`src/rtl/wave_display_reader_if.sv`:
```
// rtl/wave_display_reader_if.sv - pixel stream, sample RAM read port and colour output bundle
//
// Purpose: groups the signals between the waveform display reader and its
// surroundings (VGA timing, sample RAM, colour output, capture handshake).
// Ports (all carried as interface signals):
//   x[10:0], y[9:0], valid     current pixel position and visibility
//   read_index                 RAM half owned by the display
//   read_address[8:0]          RAM read address {half, sample index}
//   read_value[7:0]            RAM data for the registered read_address
//   valid_pixel, r, g, b       delayed pixel valid and colour
//   wave_display_idle          display not scanning the window
// Modports: master = environment side, slave = reader side.
interface wave_display_reader_if;
    logic [10:0] x;
    logic [9:0]  y;
    logic        valid;
    logic        read_index;
    logic [8:0]  read_address;
    logic [7:0]  read_value;
    logic        valid_pixel;
    logic [7:0]  r;
    logic [7:0]  g;
    logic [7:0]  b;
    logic        wave_display_idle;

    modport master (
        output x, y, valid, read_index, read_value,
        input  read_address, valid_pixel, r, g, b, wave_display_idle
    );

    modport slave (
        input  x, y, valid, read_index, read_value,
        output read_address, valid_pixel, r, g, b, wave_display_idle
    );
endinterface

```
`src/rtl/wave_display_reader.sv`:
```
// rtl/wave_display_reader.sv - read side of the double-buffered waveform RAM, draws the trace
//
// Purpose: scans the display-owned half of the sample RAM in step with the
// pixel stream and colours a 512x256 trace window; reports idle between frames
// so the capture side can swap halves without tearing.
// Ports:
//   clk    system clock
//   reset  synchronous reset, active-high
//   bus    wave_display_reader_if.slave (pixel in, RAM port, colour out, idle)
// Pipeline: stage 0 registers address/window/row/index, stage 1 compares the
// sample against the row and registers colour; two cycles pixel to colour.
module wave_display_reader #(
    parameter int X_START = 64,
    parameter int Y_START = 32
) (
    input  logic                        clk,
    input  logic                        reset,
    wave_display_reader_if.slave        bus
);
    localparam logic [11:0] X_LO  = 12'(X_START);
    localparam logic [11:0] X_HI  = 12'(X_START + 512);
    localparam logic [10:0] Y_LO  = 11'(Y_START);
    localparam logic [10:0] Y_HI  = 11'(Y_START + 256);
    localparam logic [9:0]  Y_TOP = 10'(Y_START + 255);

    localparam logic [0:0] S_IDLE   = 1'b0;
    localparam logic [0:0] S_ACTIVE = 1'b1;

    logic [0:0] state;
    logic       idx_q;
    logic [9:0] y_last;
    logic       row_seen;

    // stage 0 registers
    logic       win_q;
    logic       valid_q;
    logic       first_q;
    logic [7:0] k_q;
    logic [7:0] row_q;

    // per-row trace history: the sample currently being drawn and the one before it
    logic [7:0] last_k;
    logic [7:0] last_val;
    logic [7:0] prev_val;

    // stage 0 combinational
    logic       in_win;
    logic [7:0] k;
    logic [7:0] row;
    logic       entry;
    logic       idx_sel;
    logic       row_change;
    logic       first;

    always_comb begin
        in_win     = bus.valid
                     && ({1'b0, bus.x} >= X_LO) && ({1'b0, bus.x} < X_HI)
                     && ({1'b0, bus.y} >= Y_LO) && ({1'b0, bus.y} < Y_HI);
        k          = 8'((bus.x - X_LO[10:0]) >> 1);
        row        = 8'(Y_TOP - bus.y);
        entry      = (state == S_IDLE) && bus.valid && (bus.y == Y_LO[9:0]);
        // the entry pixel must already address the newly owned half
        idx_sel    = entry ? bus.read_index : idx_q;
        row_change = (bus.y != y_last);
        first      = (k == 8'd0) || !row_seen || row_change;
    end

    // stage 1 combinational
    logic [7:0] cur;
    logic [7:0] prv;
    logic [7:0] lo;
    logic [7:0] hi;
    logic       lit;

    always_comb begin
        cur = bus.read_value;
        if (first_q) begin
            prv = cur;
        end else if (k_q == last_k) begin
            // second column of the same sample: keep the neighbour, not itself
            prv = prev_val;
        end else begin
            prv = last_val;
        end
        lo  = (prv < cur) ? prv : cur;
        hi  = (prv < cur) ? cur : prv;
        lit = (row_q >= lo) && (row_q <= hi);
    end

    always_ff @(posedge clk) begin
        if (reset) begin
            state            <= S_IDLE;
            idx_q            <= 1'b0;
            y_last           <= '0;
            row_seen         <= 1'b0;
            bus.read_address <= '0;
            win_q            <= 1'b0;
            valid_q          <= 1'b0;
            first_q          <= 1'b0;
            k_q              <= '0;
            row_q            <= '0;
            last_k           <= '0;
            last_val         <= '0;
            prev_val         <= '0;
            bus.valid_pixel  <= 1'b0;
            bus.r            <= '0;
            bus.g            <= '0;
            bus.b            <= '0;
        end else begin
            case (state)
                S_IDLE: begin
                    if (entry) begin
                        state <= S_ACTIVE;
                        idx_q <= bus.read_index;
                    end
                end
                default: begin
                    if ((bus.valid && ({1'b0, bus.y} >= Y_HI)) || ({1'b0, bus.y} < Y_LO)) begin
                        state <= S_IDLE;
                    end
                end
            endcase

            y_last   <= bus.y;
            row_seen <= (row_change ? 1'b0 : row_seen) | in_win;

            if (in_win) begin
                bus.read_address <= {idx_sel, k};
            end
            win_q   <= in_win;
            valid_q <= bus.valid;
            first_q <= first;
            k_q     <= k;
            row_q   <= row;

            if (win_q && (first_q || (k_q != last_k))) begin
                prev_val <= first_q ? cur : last_val;
                last_val <= cur;
                last_k   <= k_q;
            end

            bus.valid_pixel <= valid_q;
            bus.r <= (win_q && lit) ? 8'hFF : 8'h00;
            bus.g <= (win_q && lit) ? 8'hFF : 8'h00;
            bus.b <= win_q ? (lit ? 8'hFF : 8'h40) : 8'h00;
        end
    end

    assign bus.wave_display_idle = (state == S_IDLE);
endmodule

```
`src/flat_wrapper.sv`:
```
// flat-port wrapper written by rule: the top's interface ports become plain ports
module wave_display_reader_flat 
#(
    parameter int X_START = 64,
    parameter int Y_START = 32
)
  (clk, reset, bus_x, bus_y, bus_valid, bus_read_index, bus_read_value, bus_read_address, bus_valid_pixel, bus_r, bus_g, bus_b, bus_wave_display_idle);
  wave_display_reader_if bus_i ();
  input  logic clk;
  input  logic reset;
  input wire logic [$bits(bus_i.x)-1:0] bus_x;
  input wire logic [$bits(bus_i.y)-1:0] bus_y;
  input wire logic [$bits(bus_i.valid)-1:0] bus_valid;
  input wire logic [$bits(bus_i.read_index)-1:0] bus_read_index;
  input wire logic [$bits(bus_i.read_value)-1:0] bus_read_value;
  output wire logic [$bits(bus_i.read_address)-1:0] bus_read_address;
  output wire logic [$bits(bus_i.valid_pixel)-1:0] bus_valid_pixel;
  output wire logic [$bits(bus_i.r)-1:0] bus_r;
  output wire logic [$bits(bus_i.g)-1:0] bus_g;
  output wire logic [$bits(bus_i.b)-1:0] bus_b;
  output wire logic [$bits(bus_i.wave_display_idle)-1:0] bus_wave_display_idle;
  assign bus_i.x = bus_x;
  assign bus_i.y = bus_y;
  assign bus_i.valid = bus_valid;
  assign bus_i.read_index = bus_read_index;
  assign bus_i.read_value = bus_read_value;
  assign bus_read_address = bus_i.read_address;
  assign bus_valid_pixel = bus_i.valid_pixel;
  assign bus_r = bus_i.r;
  assign bus_g = bus_i.g;
  assign bus_b = bus_i.b;
  assign bus_wave_display_idle = bus_i.wave_display_idle;
  wave_display_reader #(.X_START(X_START), .Y_START(Y_START)) u_core (.clk(clk), .reset(reset), .bus(bus_i));
endmodule
```
`config.mk`:
```
export PLATFORM = ihp-sg13g2
export DESIGN_NAME = wave_display_reader_flat
export DESIGN_NICKNAME = d
export VERILOG_FILES = /design/src/rtl/wave_display_reader_if.sv /design/src/rtl/wave_display_reader.sv /design/src/flat_wrapper.sv
export SDC_FILE = /design/constraint.sdc
export NUM_CORES = 1
export LEC_CHECK = 0
export BUFFER_PORTS_ARGS = -buffer_cell sg13g2_buf_2
export CORE_MARGIN = 20
export CORE_UTILIZATION = 50
export DETAILED_ROUTE_END_ITERATION = 10
export PLACE_DENSITY = 0.73
export SLEW_MARGIN = 30
export SYNTH_ARGS = -nofsm -noshare
export SYNTH_HDL_FRONTEND = slang
export SYNTH_SLANG_ARGS = --single-unit
```
`constraint.sdc`:
```
create_clock -name clk -period 2.5 [get_ports clk]
set_clock_uncertainty 0.1 [all_clocks]
set_input_delay 0.125 -clock clk [delete_from_list [all_inputs] [get_ports clk]]
set_output_delay 0.125 -clock clk [all_outputs]
set_load 0.05 [all_outputs]
```
# [Word-level counts from Yosys, hierarchy flattened]
# Index checks and enable logic that the tools add are counted.
[totals] out_inout_bits=35 wordCells=63 register_bits=82
[op_classes] n_eq_ne=4 add_sub_neg=2 order_cmp=9 mux=12 reduce_logical=17 n_bitwise=3
[op_table] operator="8-bit two-way mux" n=7
[op_table] operator="11-bit by 7-bit >= comparator with 1-bit output (second input constant)" n=1
[op_table] operator="11-bit by 10-bit less-than comparator with 1-bit output (second input constant)" n=1
[op_table] operator="10-bit by 6-bit == test with 1-bit output (second input constant)" n=1
[op_table] operator="10-bit by 6-bit >= comparator with 1-bit output (second input constant)" n=1
[op_table] operator="10-bit by 9-bit >= comparator with 1-bit output (second input constant)" n=1
[op_table] operator="1-bit logical AND" n=10
[op_table] operator="10-bit by 6-bit less-than comparator with 1-bit output (second input constant)" n=1
[op_table] operator="10-bit by 9-bit less-than comparator with 1-bit output (second input constant)" n=1
[op_table] operator="10-bit inequality test" n=1
[op_table] operator="9-bit by 7-bit subtractor with 9-bit output (second input constant)" n=1
[op_table] operator="8-bit == test" n=1
[op_table] operator="8-bit >= comparator" n=1
[op_table] operator="8-bit less-or-equal comparator" n=1
[op_table] operator="8-bit logical NOT" n=1
[op_table] operator="8-bit less-than comparator" n=1
[op_table] operator="8-bit inequality test" n=1
[op_table] operator="5-bit by 8-bit subtractor with 8-bit output (first input constant)" n=1
[op_table] operator="1-bit two-way mux" n=5
[op_table] operator="1-bit logical OR" n=4
[op_table] operator="1-bit inverter" n=2
[op_table] operator="2-bit OR reduction" n=1
[op_table] operator="1-bit logical NOT" n=1
[op_table] operator="1-bit bitwise OR" n=1

# [Depth between registers and ports, before layout]
# Gate-level depths: netlist of the first run.
[logic_depth] depth_word=9 depth_mapped=15 mapped_depth_nobuf=12

# [Worst setup path after synthesis of the first run]
# OpenSTA, ideal clock, no wires.
[synth_timing] kind="flip-flop to flip-flop" startpoint="register u_core.last_k[3]" endpoint="register, netlist name u_core.bus.b[5]" t_arrival_ns=1.949 stages_incl_launch_ff=16 slack_ns=0.313 t_required_ns=2.262 path_cell_list="dfrbpq_1 xnor2_1 nand4_1 buf_4 nor2_2 buf_8 mux2_1 o21ai_1 a21oi_2 a21oi_2 buf_8 nor3_2 or4_1 a221oi_1 nand4_1 a221oi_1"
[synth_via] elab_chain_cells=8 elab_cells_between_ends=10
[synth_rtl] item="from (decl)" line_no="wave_display_reader.sv:42" rtl="logic [7:0] last_k;"
[synth_rtl] item="from (signal assigned)" line_no="wave_display_reader.sv:139" rtl="last_k <= k_q;"
[synth_rtl] item="8-bit == test *" line_no="wave_display_reader.sv:79" rtl="end else if (k_q == last_k) begin"
[synth_rtl] item="8-bit two-way mux *" line_no="wave_display_reader.sv:79"
[synth_rtl] item="8-bit two-way mux *" line_no="wave_display_reader.sv:77" rtl="if (first_q) begin"
[synth_rtl] item="8-bit less-than comparator" line_no="wave_display_reader.sv:85, wave_display_reader.sv:86"
[synth_rtl] item="8-bit two-way mux, on equally long branches" line_no="wave_display_reader.sv:85, wave_display_reader.sv:86"
[synth_rtl] item="8-bit >= comparator or 8-bit less-or-equal comparator (tied branches)" line_no="wave_display_reader.sv:87" rtl="lit = (row_q >= lo) && (row_q <= hi);"
[synth_rtl] item="1-bit logical AND *" line_no="wave_display_reader.sv:87"
[synth_rtl] item="8-bit two-way mux *" line_no="wave_display_reader.sv:145" rtl="bus.b <= win_q ? (lit ? 8'hFF : 8'h40) : 8'h00;"
# Every way passes the cells marked *; elsewhere a longest branch is shown, timed or not.
# A chain may end at the register's enable or synchronous reset.

# [Final worst setup path of the first run]
[layout_timing] startpoint="register u_core.k_q[1]" endpoint="register, netlist name u_core.bus.r[6]"
[layout_via] elab_chain_cells=9 elab_cells_between_ends=11
[layout_rtl] item="from (decl)" line_no="wave_display_reader.sv:38" rtl="logic [7:0] k_q;"
[layout_rtl] item="from (signal assigned)" line_no="wave_display_reader.sv:133" rtl="k_q <= k;"
[layout_rtl] item="8-bit == test *" line_no="wave_display_reader.sv:79"
[layout_rtl] item="8-bit two-way mux *" line_no="wave_display_reader.sv:79"
[layout_rtl] item="8-bit two-way mux *" line_no="wave_display_reader.sv:77"
[layout_rtl] item="8-bit less-than comparator" line_no="wave_display_reader.sv:85, wave_display_reader.sv:86"
[layout_rtl] item="8-bit two-way mux, on equally long branches" line_no="wave_display_reader.sv:85, wave_display_reader.sv:86"
[layout_rtl] item="8-bit >= comparator or 8-bit less-or-equal comparator (tied branches)" line_no="wave_display_reader.sv:87"
[layout_rtl] item="1-bit logical AND *" line_no="wave_display_reader.sv:87"
[layout_rtl] item="1-bit logical AND *" line_no="wave_display_reader.sv:143" rtl="bus.r <= (win_q && lit) ? 8'hFF : 8'h00;"
[layout_rtl] item="8-bit two-way mux *" line_no="wave_display_reader.sv:143"
# Marked as above.

==> results_dict.tcl, run 1 <==
set metrics [dict create \
    vias 3575 \
    core_area_sq_um 13600 \
    synthSimpleGateAreaFrac 0.239 \
    nets 695 \
    clk_path_buf_depth 2 \
    drv_cap 0 \
    power.density_nw_per_um2 275 \
    synth_compound_area_frac 0.128 \
    row_count 30 \
    drv_slew 0 \
    path_cells "xnor2_1 > nand4_1 > buf_2 > buf_2 > o21ai_1 > a21o_1 > nand4_1 > a21o_2 > a21oi_2 > buf_1 > nor2_1 > or4_1 > a221oi_1 > nand4_1 > a221oi_1" \
    finalCriticalPeriod_ns 2.40 \
    rrSetupSlack_ns 0.1 \
    multi_input_area_sq_um 3310 \
    globalRouteOverflowTotal 0 \
    clock.fmax_ghz 0.416 \
    worstSetupStartpoint "u_core.k_q[1]" \
    ir_drop_uv 5670 \
    grt_setup_unrepaired "yes" \
    fin_cells 672 \
    clkTransAtPathRegs_ns 0.03 \
    synthCells 474 \
    area_growth_pct 29.2 \
    grt_usage 0.0717 \
    hold_path.class "in2reg" \
    r2r_cells 15 \
    cts.sinks 68 \
    use_metal4 0 \
    avgSynthCellArea_sq_um 15.1 \
    crit_required_ns 2.59 \
    layout-drive-gt1-share 0.156 \
    use_metal2 0.184 \
    cp_max_fo 7 \
    arrival_ns 2.49 \
    grt_start_max_net_pins 17 \
    critPathCaptureType "flip-flop" \
    cp_slowest_cell "dfrbpq_1" \
    synth_comb_area_leader "simple AND/OR/NAND/NOR gates" \
    globalRoute.busiestLayer "Metal2" \
    status "finished, violations left" \
    muxShareOfSynthArea 0.0458 \
    slew_headroom 0.837 \
    antenna_cells 0 \
    hold_viol 0 \
    cts_made_buffers 17 \
    hpwl_um 10400 \
    p_total_w 0.00255 \
    wl_per_cell_um 20.3 \
    dp_cells 593 \
    slowest_delay_ns 0.20 \
    grt_util_metal3 0.112 \
    htreeDepth 4 \
    leakage_nw 324 \
    drt_iter0_drc 183 \
    portBuffers 66 \
    wirelength_um 13700 \
    cts-root-buf "buf_4" \
    start_util 0.529 \
    synth_warnings 1 \
    postRouteAntennaNets 0 \
    ys_seq_area_frac 0.465 \
    die_area_sq_um 25500 \
    ys_ff_latch 68 \
    rr_endpoint "u_core.bus.r[6]" \
    die_height_um 160 \
    ff_latch_area_sq_um 3330 \
    n_tap_cell 0 \
    critical_path_class "reg2reg" \
    crit_end "u_core.bus.r[6]" \
    startpoint_type "flip-flop" \
    antenna_found_initial 0 \
    ios 68 \
    cts_tree "built" \
    die_w_um 160 \
    gp_congestion 0.561 \
    synth_cell_types 35 \
    grt_pass1_vias 3589 \
    fanout_violations 1 \
    worstMarginPinSlew_ns 0.409 \
    vias_per_cell 5.32 \
    firstDrtPassIters 4 \
    violations "fanout limit" \
    fin_crit_sh 0.961 \
    grt_first_pass_wirelength_um 21400 \
    synth-xor-area-share 0.0466 \
    synth_area_sq_um 7170 \
    fill_cells 670 \
    setup_viol 0 \
    r2r-start "u_core.k_q[1]" \
    crit_path_frequent_cell "nand4_1" \
    drc 0 \
    clock_latency_ns 0.33 \
]
## cell type report
class,count,share of cell area
flip-flops and latches,68,0.360
clock buffers,17,0.0423
clock inverters,12,0.00705
inverters,18,0.0108
tie cells,68,0.0533
multi-input cells,335,0.357
repair buffers,154,0.169
## per-layer routing
| metal | wire length, um | vias up |
|---|---|---|
| Metal3 | 5760 | 84 |
| Metal2 | 7410 | 1544 |
| Metal1 | - | 1947 |
| Metal4 | 489 | 0 |
| Metal5 | 0 | - |
## Yosys cell counts
library cell | number | area share
buf_1 | 43 | 0.044
a21oi_1 | 44 | 0.056
nor3_1 | 11 | 0.014
nand4_1 | 12 | 0.018
mux2_1 | 17 | 0.043
a21o_2 | 1 | 0.0020
inv_1 | 17 | 0.013
nand2_1 | 58 | 0.059
a21o_1 | 7 | 0.012
nor2_2 | 1 | 0.0015
tiehi | 1 | 0.0010
a21oi_2 | 3 | 0.0061
nor4_1 | 3 | 0.0046
xnor2_1 | 21 | 0.043
and3_1 | 2 | 0.0035
a221oi_1 | 5 | 0.010
inv_2 | 1 | 0.0010
o21ai_1 | 27 | 0.034
or4_1 | 2 | 0.0040
nand2b_1 | 8 | 0.010
and2_1 | 4 | 0.0051
buf_4 | 2 | 0.0040
buf_8 | 2 | 0.0066
buf_2 | 5 | 0.0063
nand3b_1 | 1 | 0.0018
xor2_1 | 2 | 0.0040
nor2b_1 | 34 | 0.043
mux2_2 | 1 | 0.0028
nor3_2 | 1 | 0.0023
or2_1 | 1 | 0.0013
a22oi_1 | 5 | 0.0076
nor2_1 | 47 | 0.048
nand3_1 | 14 | 0.018
dfrbpq_1 | 68 | 0.46
and4_1 | 3 | 0.0061
## flip-flops by register name, indices dropped and copies added, names as in the netlist
| register | count |
|---|---|
| u_core.bus.valid_pixel | 1 |
| u_core.idx_q | 1 |
| u_core.bus.r | 1 |
| u_core.row_q | 8 |
| u_core.last_val | 8 |
| u_core.valid_q | 1 |
| u_core.prev_val | 8 |
| u_core.last_k | 8 |
| u_core.k_q | 8 |
| u_core.y_last | 9 |
| u_core.row_seen | 1 |
| u_core.state | 1 |
| u_core.first_q | 1 |
| u_core.bus.b | 2 |
| u_core.win_q | 1 |
| u_core.bus.read_address | 9 |
## how the worst min path moves through the flow
stage	from	endpoint	slack, ns	cells after the start
2_1_floorplan	bus_y[4]	u_core.row_q[4]	0.08	1
3_3_place_gp	u_core.valid_q	u_core.bus.valid_pixel	0.15	1
3_5_place_dp	u_core.valid_q	u_core.bus.valid_pixel	0.15	1
4_1_cts	bus_x[10]	u_core.bus.read_address[0]	0.09	5
5_1_grt	bus_x[10]	u_core.bus.read_address[0]	0.12	5
6_report	bus_x[10]	u_core.bus.read_address[0]	0.11	5
## what timing repair did
action / in CTS / in global routing
setup endpoints to repair: 0 / 2
setup buffers: 0 / 19
endpoints found under the hold margin: 49 / 0
resized for setup: 0 / 11
hold buffers: 31 / 0
## metrics by stage
step	hold slack [ns]	cell area [sq um]	setup TNS (ns)	utilization	setup WS (ns)
after detailed placement	0.153	8120	0	0.599	0.0275
after floorplan	0.0779	7650	0	-	0.313
final	0.109	9260	0	0.683	0.0986
after CTS	0.0863	9080	0	0.670	0.00980
after global routing	0.119	9260	-0.0693	0.683	-0.0413
after global placement	0.150	8120	0	0.599	0.126
## cell usage in the layout (no fill, tap or decap), types with 2 or more instances in the layout
cell           instances
a21o_1                 7
xor2_1                 2
or4_1                  2
nor2_1                47
nand2_1               57
o21ai_1               27
dfrbpq_2               2
xnor2_1               21
mux2_1                17
tiehi                 68
a221oi_1               5
nor2b_1               34
buf_2                 73
inv_1                 29
nand3_1               14
a22oi_1                5
nand2b_1               8
nand4_1               12
nor3_2                 2
dfrbpq_1              66
nor3_1                10
and3_1                 2
a21oi_2                3
and4_1                 2
buf_1                 48
buf_8                 18
a21oi_1               44
and2_1                 4
dlygate4sd3_1         31
nor4_1                 3
## power breakdown
| part | total (W) | switching [W] | internal, W |
|---|---|---|---|
| combinational | 0.000231 | 0.000119 | 0.000112 |
| sequential | 0.00152 | 0.0000130 | 0.00150 |
| clock | 0.000801 | 0.000305 | 0.000496 |
## cells by family (layout without fill, tap and decap cells)
logic type | count (synthesis) | after routing
other cells | 1 | 68
compound gates | 92 | 92
xor+xnor | 23 | 23
flops | 68 | 68
mux | 18 | 18
simple gates | 202 | 202
buf+inv | 70 | 201
## critical path: cells and delay by family, from the launching register on
| family | cells | cell delay (ns) |
|---|---|---|
| XOR/XNOR | 1 | 0.11 |
| AO/OA/AOI/OAI | 6 | 0.87 |
| flip-flops | 1 | 0.20 |
| buffers and inverters | 3 | 0.32 |
| AND/OR/NAND/NOR | 5 | 0.66 |
Note: power is estimated with default switching activity, not from simulation.
==> run 2, diff against run 1 <==
==> constraint.sdc (replaced) <==
create_clock -name clk -period 2.8 [get_ports clk]
set_clock_uncertainty 0.1 [all_clocks]
set_input_delay 0.14 -clock clk [delete_from_list [all_inputs] [get_ports clk]]
set_output_delay 0.14 -clock clk [all_outputs]
set_load 0.05 [all_outputs]
==> run 2 against run 1 <==
  * Via count decreased by 1.7%
  * Cell area fell by 2.8%
  * Worst setup slack better by 0.13 ns
  * Utilization fell by 1.9 points
  * Combinational power down 16%
  * Fmax is 6.7% lower
  * The flow still finishes with violations (fanout limit)
  * Wire length down 1.4%
  * Highest routed layer unchanged
==> results_dict.tcl, run 2 (synthesis gave the netlist of run 1 again) <==
set metrics [dict create \
    slew_headroom 0.879 \
    postRouteAntennaNets 0 \
    die_height_um 160 \
    power_frac_comb 0.085 \
    cts_tree "built" \
    final_cell_mix "dfrbpq_1, tiehi, buf_2, nand2_1, nor2_1" \
    power.clock.fraction 0.319 \
    path_cells "xnor2_1 > nand4_1 > nor2_2 > buf_1 > nor3_1 > a221oi_1 > a21o_2 > nand3_1 > buf_1 > mux2_1 > o21ai_1 > nand3_1 > a21o_1 > a221oi_1" \
    clock.fmax_ghz 0.389 \
    layout-drive-gt1-share 0.141 \
    drt_iter0_drc 170 \
    critical_path_class "reg2reg" \
    vias 3516 \
    clkTransAtPathRegs_ns 0.03 \
    cts.sinks 68 \
    clock_latency_ns 0.33 \
    final_core_util 0.664 \
    start_util 0.529 \
    htreeDepth 4 \
    status "finished, violations left" \
    setup_viol 0 \
    vias_per_cell 5.45 \
    rrSetupSlack_ns 0.23 \
    grt_pass1_vias 3498 \
    row_count 30 \
    cts_setup_buffers 0 \
    nets 668 \
    worstMarginPinSlew_ns 0.302 \
    r2r_cells 14 \
    worstSetupStartpoint "u_core.last_k[6]" \
    grt_start_max_net_pins 17 \
    gp_congestion 0.561 \
    crit_end "u_core.bus.b[5]" \
    leakage_nw 340 \
    fin_setup_tns_ns 0 \
    ios 68 \
    p_int_w 0.00187 \
    seq_power_share 0.596 \
    arrival_ns 2.66 \
    grt_setup_unrepaired "no" \
    critical-path-top-delay-family "simple AND/OR/NAND/NOR gates" \
    core_area_sq_um 13600 \
    wl_per_cell_um 20.9 \
    power.density_nw_per_um2 252 \
    area_growth_pct 25.6 \
    violations "fanout limit" \
    p_sw_frac 0.174 \
    netSwitchingPower_w 0.000395 \
    grt_first_pass_wirelength_um 21300 \
    drc 0 \
    die_w_um 160 \
    cp_max_fo 8 \
    finalCriticalPeriod_ns 2.57 \
    n_tap_cell 0 \
    die_area_sq_um 25500 \
    fill_cells 674 \
    rr_endpoint "u_core.bus.b[5]" \
    r2r-start "u_core.last_k[6]" \
    cts_made_buffers 17 \
    slowest_delay_ns 0.31 \
    cts-root-buf "buf_4" \
    startpoint_type "flip-flop" \
    clk_path_buf_depth 2 \
    critical_path_buf_inv_count 2 \
    fin_crit_sh 0.919 \
    hpwl_um 10100 \
    grt_usage 0.0711 \
    cp_slowest_cell "nand4_1" \
    antenna_cells 0 \
    cts_resized 0 \
    hold_viol 0 \
    hold_start "bus_x[9]" \
    cp.depth 14 \
    firstDrtPassIters 4 \
    ir_drop_uv 6680 \
    fanout_violations 1 \
    wirelength_um 13500 \
    drv_cap 0 \
    drv_slew 0 \
    hold_path.class "in2reg" \
    portBuffers 66 \
    crit_required_ns 2.88 \
    holdBufCountCts 31 \
    critPathCaptureType "flip-flop" \
    reg_top3 "u_core.bus.read_address x9, u_core.y_last x9" \
    globalRouteOverflowTotal 0 \
    antenna_found_initial 0 \
]
[run 2: power by group through the flow]
stage / clock network, W / logic, W / registers [W]
6_report: 0.000723 / 0.000193 / 0.00135
5_1_grt: 0.000785 / 0.000210 / 0.00135
4_1_cts: 0.000746 / 0.000189 / 0.00135
3_5_place_dp: 0 / 0.000161 / 0.00137
3_3_place_gp: 0 / 0.000158 / 0.00137
2_1_floorplan: 0 / 0.000119 / 0.00137
[run 2: through the flow]
stage	hold WS, ns	total power [W]	cell area [sq um]	setup WS [ns]	std cells
final	0.0900	0.00227	9000	0.227	645
after global routing	0.0815	0.00235	9000	0.0344	645
after CTS	0.0633	0.00229	9000	0.223	645
after detailed placement	0.154	0.00153	8040	0.234	585
after global placement	0.151	0.00152	8040	0.295	585
after floorplan	0.0929	0.00148	7650	0.613	541
[run 2: cell type report]
class	count	area (sq um)	area share
clock buffer	17	392	0.0435
tie	68	494	0.0548
multi-input combinational	335	3300	0.366
clock inverter	12	65.3	0.00726
timing repair buffer	127	1320	0.147
inverter	18	99.8	0.0111
sequential	68	3330	0.370
[run 2: worst min path at each step]
stage,to,cells past startpoint
after CTS,u_core.row_seen,5
after global placement,u_core.bus.valid_pixel,1
after detailed placement,u_core.bus.valid_pixel,1
final,u_core.row_seen,5
after global routing,u_core.row_seen,5
after floorplan,u_core.row_q[4],1
[run 2: per-layer routing]
| layer | global-route usage | routed length (um) | vias up |
|---|---|---|---|
| Metal3 | 0.112 | 5760 | 72 |
| Metal4 | 0 | 341 | 0 |
| Metal5 | 0 | 0 | - |
| Metal1 | - | - | 1885 |
| Metal2 | 0.181 | 7370 | 1559 |
[run 2: tightest hold or removal path: cells and delay by family]
kind	cells	cell delay, ns
and+or+nand+nor	3	0.21
buffers and inverters	1	0.06
xor gates and xnor gates	1	0.08
==> run 3, diff against run 2 <==
--- a/config.mk
+++ b/config.mk
@@ -5,6 +5,7 @@
 export SDC_FILE = /design/constraint.sdc
 export NUM_CORES = 1
 export LEC_CHECK = 0
+export ABC_AREA = 1
 export BUFFER_PORTS_ARGS = -buffer_cell sg13g2_buf_2
 export CORE_MARGIN = 20
 export CORE_UTILIZATION = 50
==> run 3 against run 2 <==
  * The flow still finishes with violations (fanout limit)
  * Total power is 0.18% lower
  * Largest power group unchanged
  * Register-to-register slack gained 0.14 ns
  * Die area fell by 4.7%
  * Count of clock-buffer cells in the layout unchanged
  * Flip-flop and latch count unchanged
  * Clock power about the same
  * Largest cell class unchanged
  * Sequential power about the same
  * Via count shrank 4.9%
  * Final cell count rose by 2.2%
==> results_dict.tcl, run 3 <==
set metrics [dict create \
    row_count 29 \
    htreeDepth 4 \
    drt_iter0_drc 193 \
    die_height_um 156 \
    globalRouteOverflowTotal 0 \
    grt_usage 0.0715 \
    synthCells 477 \
    ios 68 \
    hold_viol 0 \
    clock.fmax_ghz 0.411 \
    cp_max_fo 8 \
    hpwl_um 9480 \
    hold_path.class "in2reg" \
    worstMarginPinSlew_ns 0.295 \
    drv_slew 0 \
    holdPathStages 5 \
    synth_area_sq_um 6720 \
    critPathCaptureType "flip-flop" \
    nets 682 \
    final_core_util 0.682 \
    metal3_length_um 4830 \
    area_growth_pct 28.5 \
    firstDrtPassIters 4 \
    clk_path_buf_depth 2 \
    core_area_sq_um 12700 \
    r2r-start "u_core.last_k[1]" \
    gp_congestion 0.519 \
    ir_drop_uv 5440 \
    drc 0 \
    violations "fanout limit" \
    die_area_sq_um 24300 \
    cts_tree "built" \
    finalCriticalPeriod_ns 2.43 \
    grt_first_pass_wirelength_um 19800 \
    metal2Wirelength_um 7130 \
    critical_path_class "reg2reg" \
    synth_top_cell_area_share 0.495 \
    hold_start "bus_x[9]" \
    portBuffers 66 \
    grt_pass1_vias 3418 \
    cts_resized 0 \
    synth.most_common_cell "nand2_1" \
    antenna_found_initial 0 \
    clock_latency_ns 0.34 \
    slew_headroom 0.882 \
    wirelength_um 12200 \
    r2r_cells 27 \
    die_w_um 156 \
    wl_per_cell_um 18.6 \
    crit_required_ns 2.91 \
    startpoint_type "flip-flop" \
    arrival_ns 2.54 \
    cp_slowest_cell "dfrbpq_1" \
    synth_cell_types 25 \
    final_common_cell "nand2_1" \
    synth_ff_type "dfrbpq_1" \
    grt_start_max_net_pins 17 \
    grt_setup_unrepaired "no" \
    ff_latch_area_sq_um 3330 \
    antenna_cells 0 \
    slowest_delay_ns 0.20 \
    postRouteAntennaNets 0 \
    synthTopCellsByArea "dfrbpq_1, nand2_1, o21ai_1, a21oi_1, inv_1" \
    ys_seq_area_frac 0.495 \
    ys_ff_latch 68 \
    vias 3343 \
    cts.sinks 68 \
    reg_top3 "u_core.bus.read_address x9, u_core.y_last x9" \
    crit_path_frequent_cell "nand2_1" \
    power.density_nw_per_um2 262 \
    n_tap_cell 0 \
    avgSynthCellArea_sq_um 14.1 \
    final_cell_mix "nand2_1, inv_1, dfrbpq_1, tiehi, buf_2" \
    cts-root-buf "buf_4" \
    cts_made_buffers 17 \
    layout-drive-gt1-share 0.155 \
    cts_setup_buffers 0 \
    fill_cells 655 \
    fanout_violations 1 \
    setup_viol 0 \
    fin_setup_tns_ns 0 \
    yosysTopAreaCell "dfrbpq_1" \
    fin_crit_sh 0.869 \
    synth_warnings 1 \
    start_util 0.530 \
    leakage_nw 300 \
    vias_per_cell 5.07 \
    worstSetupStartpoint "u_core.last_k[1]" \
    status "finished, violations left" \
    wl_metal4_um 275 \
    clkTransAtPathRegs_ns 0.03 \
    multi_input_area_sq_um 2750 \
    synth_commonest_cells "nand2_1, dfrbpq_1, inv_1, o21ai_1, a21oi_1" \
    drv_cap 0 \
]
-- run 3: cell types whose count changed after synthesis, sizes merged, moves of 8 or more --
cell,before,now
o21ai,27,47
mux2,18,0
inv,18,61
a22oi,5,13
nand4,12,1
nand2,58,95
nor2b,34,11
xnor2,21,12
buf,52,36
-- run 3: cells by family (layout without fill, tap and decap cells) --
kind of cell,Yosys count,after routing,share of synthesized area
compound gates,106,106,0.147
xor+xnor,15,15,0.0324
buf+inv,97,212,0.0947
flops,68,68,0.495
other cells,1,68,0.00108
simple gates,190,190,0.229
-- run 3: where the power goes --
group	internal [W]	switching [W]	total [W]
Combinational	0.0000823	0.000110	0.000192
Sequential	0.00134	0.00000963	0.00135
Clock	0.000443	0.000277	0.000720
Total	0.00187	0.000396	0.00226
-- run 3: per-layer routing --
layer,global-route usage,share of wire
Metal5,0,0
Metal2,0.190,0.58
Metal4,0,0.022
Metal3,0.106,0.39
-- run 3: critical path, delay by kind of cell, from the launching register on --
family	cells	cell delay, ns
AOI/OAI and AO/OA	4	0.28
buffers and inverters	3	0.38
xor gates and xnor gates	1	0.10
and+or+nand+nor	19	1.24
DFF	1	0.20
-- run 3: worst paths after layout --
kind,endpoint,slack [ns]
worst min-delay path,u_core.win_q,0.06
worst min register to register,u_core.bus.valid_pixel,0.17
worst max register to register,u_core.bus.b[5],0.37
worst max-delay path,u_core.bus.b[5],0.37
-- run 3: layout make-up --
| class | instances | area share |
|---|---|---|
| sequential | 68 | 0.385 |
| multi-input combinational | 311 | 0.318 |
| timing repair buffer | 122 | 0.148 |
| tie | 68 | 0.0571 |
| clock buffer | 17 | 0.0453 |
| inverter | 61 | 0.0388 |
| clock inverter | 12 | 0.00756 |
-- run 3: what timing repair did --
item	4_1_cts	5_1_grt
hold buffers	30	0
endpoints found under the setup margin	0	0
hold endpoints to repair	49	0
-- run 3: through the flow --
stage                     worst slack, ns  instances  power (W)  instance area (sq um)  hold slack, ns
after global routing               0.0371        659    0.00235                   8640          0.0740
after floorplan                     0.841        544    0.00148                   7210          0.0929
after global placement              0.455        600    0.00152                   7700           0.162
after detailed placement            0.384        600    0.00153                   7700           0.162
final                               0.365        659    0.00226                   8640          0.0613
after CTS                           0.363        659    0.00228                   8640          0.0612
